## config.mk

```make
export PLATFORM = asap7
export DESIGN_NAME = encoder_83
export DESIGN_NICKNAME = d
export VERILOG_FILES = /design/src/rtl/encoder83_pkg.sv /design/src/rtl/encoder83_prio_comb.sv /design/src/rtl/encoder_83.sv
export SDC_FILE = /design/constraint.sdc
export NUM_CORES = 1
export LEC_CHECK = 0
export ABC_AREA = 0
export CAP_MARGIN = 30
export CORE_AREA = 1.5 1.5 5.6 5.8
export CORNER = WC
export DETAILED_ROUTE_END_ITERATION = 8
export DIE_AREA = 0 0 7.1 7.3
export DONT_BUFFER_PORTS = 1
export PLACE_DENSITY = 0.34
export SYNTH_ARGS = -nofsm -noshare
export SYNTH_HDL_FRONTEND = slang
export SYNTH_HIERARCHICAL = 1
export SYNTH_MINIMUM_KEEP_SIZE = 0
export SYNTH_SLANG_ARGS = --single-unit
```

## constraint.sdc

```tcl
# times in ps, capacitances in fF
create_clock -name clk -period 700 [get_ports clk]
set_input_delay 70 -clock clk [delete_from_list [all_inputs] [get_ports clk]]
set_output_delay 70 -clock clk [all_outputs]
set_load 5 [all_outputs]
```

## src/rtl/encoder83_pkg.sv

```systemverilog
// encoder83_pkg: shared widths and constants for the registered 8-to-3 priority encoder.
package encoder83_pkg;
   localparam int IN_W  = 8;
   localparam int OUT_W = 3;
   localparam logic [OUT_W-1:0] IDX_NONE = 3'd0;
endpackage

```

## src/rtl/encoder83_prio_comb.sv

```systemverilog
// encoder83_prio_comb: combinational priority core; multi-hot flag present only with ENCODER83_ONEHOT_CHK_EN.
module encoder83_prio_comb
   import encoder83_pkg::*;
#(
   parameter bit PRIORITY_MSB = 1'b1
) (
   input  logic [IN_W-1:0]  iData,
   output logic [OUT_W-1:0] idx_o,
   output logic             any_o
`ifdef ENCODER83_ONEHOT_CHK_EN
   ,
   output logic             multi_o
`endif
);
   // The scan runs toward the winning end, so the last set bit seen has priority.
   always_comb begin
      idx_o = IDX_NONE;
      for (int k = 0; k < IN_W; k++)
         if (PRIORITY_MSB ? iData[k] : iData[IN_W-1-k])
            idx_o = PRIORITY_MSB ? OUT_W'(k) : OUT_W'(IN_W-1-k);
   end
   assign any_o = |iData;
`ifdef ENCODER83_ONEHOT_CHK_EN
   assign multi_o = (iData & (iData - IN_W'(1))) != '0;
`endif
endmodule

```

## src/rtl/encoder_83.sv

```systemverilog
// encoder_83: registered 8-to-3 priority encoder with capture enable.
// Optional oErr multi-hot flag is compiled in with ENCODER83_ONEHOT_CHK_EN.
module encoder_83
   import encoder83_pkg::*;
#(
   parameter bit PRIORITY_MSB = 1'b1
) (
   input  logic             clk,
   input  logic             rst_n,
   input  logic             iEn,
   input  logic [IN_W-1:0]  iData,
   output logic [OUT_W-1:0] oData,
   output logic             oValid
`ifdef ENCODER83_ONEHOT_CHK_EN
   ,
   output logic             oErr
`endif
);
   logic [OUT_W-1:0] data_d, data_q;
   logic             valid_d, valid_q;
`ifdef ENCODER83_ONEHOT_CHK_EN
   logic             err_d, err_q;
`endif
   encoder83_prio_comb #(.PRIORITY_MSB(PRIORITY_MSB)) u_core (
      .iData  (iData),
      .idx_o  (data_d),
      .any_o  (valid_d)
`ifdef ENCODER83_ONEHOT_CHK_EN
      ,
      .multi_o(err_d)
`endif
   );
   always_ff @(posedge clk)
      if (!rst_n) begin
         data_q  <= IDX_NONE;
         valid_q <= 1'b0;
      end else if (iEn) begin
         data_q  <= data_d;
         valid_q <= valid_d;
      end
   assign oData  = data_q;
   assign oValid = valid_q;
`ifdef ENCODER83_ONEHOT_CHK_EN
   always_ff @(posedge clk)
      if (!rst_n) err_q <= 1'b0;
      else if (iEn) err_q <= err_d;
   assign oErr = err_q;
`endif
endmodule

```

==> flow_summary.yaml, run 1 <==
setup_path:
  cp_num_buf_inv: 1
  cp_max_fo: 2
  cp_slowest_stage_delay_ps: 84
  path_cells: "INVx1"
  crit_path_top_delay_cell: "DFFHQNx1"
  critPathTopFamily: "flip-flops"
  critical_path_arrival_ps: 188
  cp-end-kind: "primary output"
  critical_path_required_ps: 630
  crit_type: "register to primary output"
  cp-start-kind: "register"
final_layout:
  syn_to_final_growth_pct: 26.9
  antenna_cells: 0
  postLayoutCellArea_sq_um: 4.48
  drive_above_1_share_pct: 42.4
  nNetsFinal: 46
clocking:
  worstSkewPairLatency_ps: 49
  cts_tree: "built"
  cts-root-buf: "BUFx2"
  clk_pin_slew_ps: 15
  cts.sinks: 4
  cts_setup_buffers: 0
  cts_resized: 0
  clk_path_buf_depth: 2
  htreeDepth: 1
  cts_hold_buf: 0
  cts-buffers-inserted: 3
timing:
  period_needed_ps: 258
  setup_viol_count_final: 0
  rsz0062_at_grt: "false"
  min_period_over_period_pct: 36.8
  hold_violations: 0
  fin_tns_setup_ps: 0
  report.final.slew_viol_count: 0
  clock_skew_ps: 0
  worst_slew_pin_slew_ps: 83.3
  fmax_mhz: 3880
  max-slew-margin-rel_pct: 74.0
  hold_ws_ps: 20.9
synthesis:
  synth_ff_type: "DFFHQNx1"
  postSynthCellCount: 31
  async_flop_share_pct: 0
  syn_area_sq_um: 3.53
  netlist.area_leader.share_pct: 33.1
  yosys.area_share.simple_pct: 34.3
  synth_area_leaders: "DFFHQNx1, NOR2x1, OA21x2"
  synthAdderAreaFrac_pct: 0
  synth_seq_cells: 4
  synth_compound_area_share_pct: 21.1
  synth_comb_area_leader: "simple AND/OR/NAND/NOR gates"
  yosys_warnings: 33
  syn-num-nets: 42
  syn_avg_cell_area_sq_um: 0.114
  yosysSeqAreaShare_pct: 33.1
  synth_common_cells: "INVx1, NOR2x1, OA21x2, AND2x2, DFFHQNx1"
  synth_cell_types: 11
  yosysTopAreaCell: "DFFHQNx1"
  synth_xor_area_share_pct: 0
pwr:
  p_int_mw: 0.0102
  p_sw_share_pct: 25.0
  ir_worst_vdd_uv: 526
  clkPwrFrac_pct: 39.0
  power_switching_mw: 0.00342
  power_frac_comb_pct: 17.1
  total_power_mw: 0.0137
  seq_power_share_pct: 43.9
  power_density_nw_per_um2: 3060
  p_leak_nw: 41.0
drt:
  drc: 0
  wl_m4_um: 20
  detail_route.first_pass.iterations: 3
  wirelength_um: 79
  antenna_left: 0
  m2_length_um: 24
  dr_total_vias: 254
  drt_iter0_markers: 8
  viasPerCell: 4.03
  route.m3.wl_um: 29
  detail_route.wl_per_cell_um: 1.25
global_route:
  first_global_vias: 301
  track_usage_pct: 2.12
  grt_pass1_wl_um: 122
  grt_max_degree: 9
  globalRoute.totalOverflow: 0
floorplanning:
  dieArea_sq_um: 51.8
  core_sq_um: 16.4
  placementRows: 15
  io_pins: 15
  die_w_um: 7.10
  start_util_pct: 21.5
  die_y_um: 7.30
placed_design:
  dp_hpwl_um: 69.8
  portBuffers: 0
  place.gp.congestion: 0.511
  place_area_sq_um: 4.26
job:
  max_cap_viol_count: 0
min_path:
  hold_class: "input port to register"
run_status:
  status: "finished clean"
## worst paths after layout
kind | from | to | slack, ps | cells after the start
min reg2reg | oData[0] | oData[0] | 108 | 2
max reg2reg | oData[2] | oData[2] | 546 | 2
min | rst_n | oValid | 21 | 1
max | oData[2] | oData[2] | 442 | 1
## final cells by class
| type | instances | area, sq um |
|---|---|---|
| well taps | 30 | 0.875 |
| multi-input cells | 20 | 1.95 |
| inverters | 6 | 0.262 |
| clock buffers | 3 | 0.219 |
| flip-flops and latches | 4 | 1.17 |
| fillers | 99 | 11.9 |
## cell families after synthesis
kind of cell | count (synthesis)
simple gates | 13
flops | 4
buf+inv | 7
compound gates | 7
## registers in the layout, indices dropped and copies added (netlist names)
register  flops
oData         3
oValid        1
## power groups by stage
stage | Clock, mW | Combinational, mW | Sequential (mW)
CTS | 0.00547 | 0.00238 | 0.00601
global placement | 0 | 0.00238 | 0.00611
floorplan | 0 | 0.00256 | 0.00608
detailed placement | 0 | 0.00238 | 0.00612
finish | 0.00535 | 0.00234 | 0.00601
global route | 0.00598 | 0.00245 | 0.00603
## per-stage QoR
step	util, %	worst slack, ps	instances
4_1_cts	27.3	439	63
3_5_place_dp	26.0	398	60
3_3_place_gp	26.0	397	60
6_report	27.3	442	63
2_1_floorplan	-	401	31
5_1_grt	27.3	433	63
## routing by layer
metal	up-vias	track usage [%]	part of all wire [%]
M2	116	2.67	30
M7	-	0	0
M1	105	-	-
M4	7	2.60	25
M3	26	3.15	37
M6	0	0	0
M5	0	2.54	5.1
## cell usage in the layout (no fill, tap or decap)
| cell type | count |
|---|---|
| OR4x2 | 1 |
| OR3x1 | 1 |
| BUFx2 | 3 |
| OA21x2 | 5 |
| AO221x1 | 1 |
| INVx1 | 6 |
| NOR2x1 | 6 |
| AO21x1 | 1 |
| OR5x2 | 1 |
| DFFHQNx1 | 4 |
| AND2x2 | 4 |
Note: power is estimated with default switching activity, not from simulation.
==> run 2, diff against run 1 <==
Clock period 700 ps to 240 ps, I/O delays scaled along.
==> flow_summary.yaml, run 2 (same netlist as run 1, synthesis figures left out) <==
run_status:
  status: "finished clean"
drt:
  drt_iter0_markers: 5
  wl_m4_um: 20
  drc: 0
  m2_length_um: 24
  detail_route.first_pass.iterations: 2
  antenna_left: 0
  viasPerCell: 3.94
  detail_route.wl_per_cell_um: 1.15
  wirelength_um: 77
  route.m3.wl_um: 26
  dr_total_vias: 264
placed_design:
  place_area_sq_um: 4.33
  portBuffers: 0
  place.gp.congestion: 0.509
  dp_cells: 61
  dp_hpwl_um: 67.7
setup_path:
  path_cells: "OR4x2 -> OR5x2 -> AND2x2 -> OA21x2 -> BUFx2"
  critical_path_arrival_ps: 263
  crit_path_top_delay_cell: "OR5x2"
  crit_type: "input port to register"
  critPathTopFamily: "simple AND/OR/NAND/NOR gates"
  cp-end-kind: "register"
  cp-start-kind: "input port"
  cp_slowest_stage_delay_ps: 73
  critical_path_required_ps: 283
  cp_num_buf_inv: 1
  cp_max_fo: 3
timing:
  rsz0062_at_grt: "false"
  min_period_over_period_pct: 91.3
  period_needed_ps: 219
  clock_skew_ps: 0
  fmax_mhz: 4560
  max-slew-margin-rel_pct: 73.7
  worst_slew_pin_slew_ps: 84.1
  report.final.slew_viol_count: 0
  hold_violations: 0
  setup_viol_count_final: 0
global_route:
  globalRoute.totalOverflow: 0
  grt_pass1_wl_um: 121
  first_global_vias: 291
  track_usage_pct: 2.12
  grt_max_degree: 7
clocking:
  cts-root-buf: "BUFx2"
  cts_tree: "built"
  cts_resized: 0
  worstSkewPairLatency_ps: 50
  htreeDepth: 1
  cts-buffers-inserted: 3
  clk_pin_slew_ps: 14
  clk_path_buf_depth: 2
  cts.sinks: 4
floorplanning:
  die_y_um: 7.30
  dieArea_sq_um: 51.8
  placementRows: 15
  die_w_um: 7.10
  io_pins: 15
  core_sq_um: 16.4
  start_util_pct: 21.5
pwr:
  p_leak_nw: 45.5
  power_density_nw_per_um2: 8610
  ir_worst_vdd_uv: 1420
final_layout:
  mostFrequentLayoutCell: "BUFx2"
  finalNonFillerCells: 67
  final_cell_mix: "BUFx2, INVx1, NOR2x1, OA21x2"
  antenna_cells: 0
  drive_above_1_share_pct: 48.6
  nNetsFinal: 50
  syn_to_final_growth_pct: 35.1
  postLayoutCellArea_sq_um: 4.77
  final_core_util_pct: 29.1
  largest_register_ffs: 3
job:
  max_cap_viol_count: 0
min_path:
  hold_class: "input port to register"
run 2: through the flow:
step	setup WS [ps]	TNS, ps	total power, mW	hold WS, ps
floorplan	-1.33	-1.33	0.0251	29.0
global placement	-4.04	-4.04	0.0248	29.4
detailed placement	-4.97	-4.97	0.0248	29.5
CTS	21.6	0	0.0417	8.94
global route	18.9	0	0.0428	8.47
finish	20.8	0	0.0411	10.6
run 2: metal layers:
layer | GRT usage (%) | vias to the layer above | share of wire (%)
M1 | - | 113 | -
M2 | 3.02 | 121 | 31
M3 | 3.03 | 24 | 34
M4 | 2.43 | 6 | 26
M5 | 2.46 | 0 | 7.8
M6 | 0 | 0 | 0
M7 | 0 | - | 0
run 2: power by group:
group,internal (mW),switching (mW)
logic,0.00393,0.00401
registers,0.0167,0.000727
clock network,0.00977,0.00586
total,0.0304,0.0106
run 2: worst paths after layout:
kind	startpoint	endpoint	slack (ps)	depth (start not counted)
hold reg to reg	oData[2]	oData[2]	109	2
setup / recovery	iData[5]	oValid	21	5
hold / removal	rst_n	oData[1]	11	2
setup reg to reg	oValid	oValid	63	3
run 2: layout make-up:
| type | instances | area [sq um] |
|---|---|---|
| fill | 95 | 11.6 |
| multi-input combinational | 20 | 1.95 |
| sequential | 4 | 1.17 |
| tap | 30 | 0.875 |
| timing repair buffer | 4 | 0.292 |
| inverter | 6 | 0.262 |
| clock buffer | 3 | 0.219 |
run 2: timing repair:
item,CTS,global route
endpoints found under the setup margin,0,0
hold buffers,3,0
setup buffers,0,0
hold endpoints to repair,4,0
==> run 3, diff against run 2 <==
==> constraint.sdc (replaced) <==
# times in ps, capacitances in fF
create_clock -name clk -period 250 [get_ports clk]
set_input_delay 25 -clock clk [delete_from_list [all_inputs] [get_ports clk]]
set_output_delay 25 -clock clk [all_outputs]
set_load 1 [all_outputs]
==> flow_summary.yaml, run 3 (same netlist as run 1, synthesis figures left out) <==
run_status:
  status: "finished clean"
clocking:
  cts_setup_buffers: 0
  cts.sinks: 4
  cts-buffers-inserted: 3
  cts_tree: "built"
  clk_path_buf_depth: 2
  cts-root-buf: "BUFx2"
  htreeDepth: 1
  worstSkewPairLatency_ps: 49
  clk_pin_slew_ps: 14
placed_design:
  place.gp.congestion: 0.494
  pre_cts_ws_ps: 3.56
  dp_hpwl_um: 67.2
  place_area_sq_um: 4.26
  portBuffers: 0
  dp_cells: 60
global_route:
  track_usage_pct: 2.05
  grt_pass1_wl_um: 121
  grt_max_degree: 9
  first_global_vias: 293
  globalRoute.totalOverflow: 0
floorplanning:
  core_sq_um: 16.4
  die_y_um: 7.30
  die_w_um: 7.10
  placementRows: 15
  dieArea_sq_um: 51.8
  start_util_pct: 21.5
  io_pins: 15
final_layout:
  antenna_cells: 0
  finalNonFillerCells: 66
  largest_register_ffs: 3
  drive_above_1_share_pct: 47.2
  final_cell_mix: "INVx1, NOR2x1, BUFx2, OA21x2"
  nFillCells: 93
  final_core_util_pct: 28.6
  postLayoutCellArea_sq_um: 4.69
  nNetsFinal: 49
  syn_to_final_growth_pct: 33.1
setup_path:
  critical_path_arrival_ps: 236
  cp-end-kind: "register"
  crit_type: "input port to register"
  critical_path_required_ps: 293
  cp_max_fo: 3
  cp-start-kind: "input port"
min_path:
  hold_class: "input port to register"
timing:
  period_needed_ps: 193
  max-slew-margin-rel_pct: 86.2
  worst_slew_pin_slew_ps: 44.1
  hold_violations: 0
  min_period_over_period_pct: 77.1
  fin_ws_ps: 57.2
  setup_viol_count_final: 0
  fmax_mhz: 5190
  hold_ws_ps: 2.09
  fin_tns_setup_ps: 0
  rsz0062_at_grt: "false"
  clock_skew_ps: 0
  report.final.slew_viol_count: 0
pwr:
  power_density_nw_per_um2: 8020
  total_power_mw: 0.0377
  ir_worst_vdd_uv: 1290
  p_leak_nw: 44.3
drt:
  antenna_left: 0
  detail_route.wl_per_cell_um: 1.17
  wirelength_um: 77
  viasPerCell: 4.14
  detail_route.first_pass.iterations: 2
  drt_iter0_markers: 6
  dr_total_vias: 273
  drc: 0
job:
  max_cap_viol_count: 0
run 3: cell count changes in the layout (fill, tap and decap cells not counted), sizes merged:
cell,before,now
BUF,7,6
run 3: worst paths after layout:
path	start	to	slack, ps	cells after the start
max	iData[5]	oValid	57	4
min reg2reg	oData[2]	oData[2]	110	2
max reg2reg	oData[1]	oData[1]	73	3
min	iEn	oData[0]	2	2
run 3: where the power goes:
| group | total, mW | internal (mW) | switching, mW |
|---|---|---|---|
| Sequential | 0.0168 | 0.0161 | 0.000710 |
| Combinational | 0.00583 | 0.00370 | 0.00210 |
| Clock | 0.0151 | 0.00938 | 0.00568 |
run 3: routing by layer:
| layer | track usage (%) | wire length, um | vias up |
|---|---|---|---|
| M5 | 1.95 | 4 | 0 |
| M1 | - | - | 111 |
| M4 | 2.60 | 19 | 6 |
| M7 | 0 | 0 | - |
| M2 | 3.30 | 26 | 131 |
| M6 | 0 | 0 | 0 |
| M3 | 2.71 | 26 | 25 |
run 3: what timing repair did:
action | in CTS | in global routing
resized for setup | 0 | 0
endpoints found under the hold margin | 4 | 2
hold buffers | 2 | 1
run 3: layout make-up:
| class | instances | area [sq um] | area share, % |
|---|---|---|---|
| clock buffers | 3 | 0.219 | 4.66 |
| inverters | 6 | 0.262 | 5.59 |
| multi-input cells | 20 | 1.95 | 41.6 |
| flip-flops and latches | 4 | 1.17 | 24.8 |
| well taps | 30 | 0.875 | 18.6 |
| repair buffers | 3 | 0.219 | 4.66 |
run 3: worst max-delay path: stages:
cell and delay, ps:
OR4x2 68, OR5x2 73, AND2x2 35, OA21x2 35
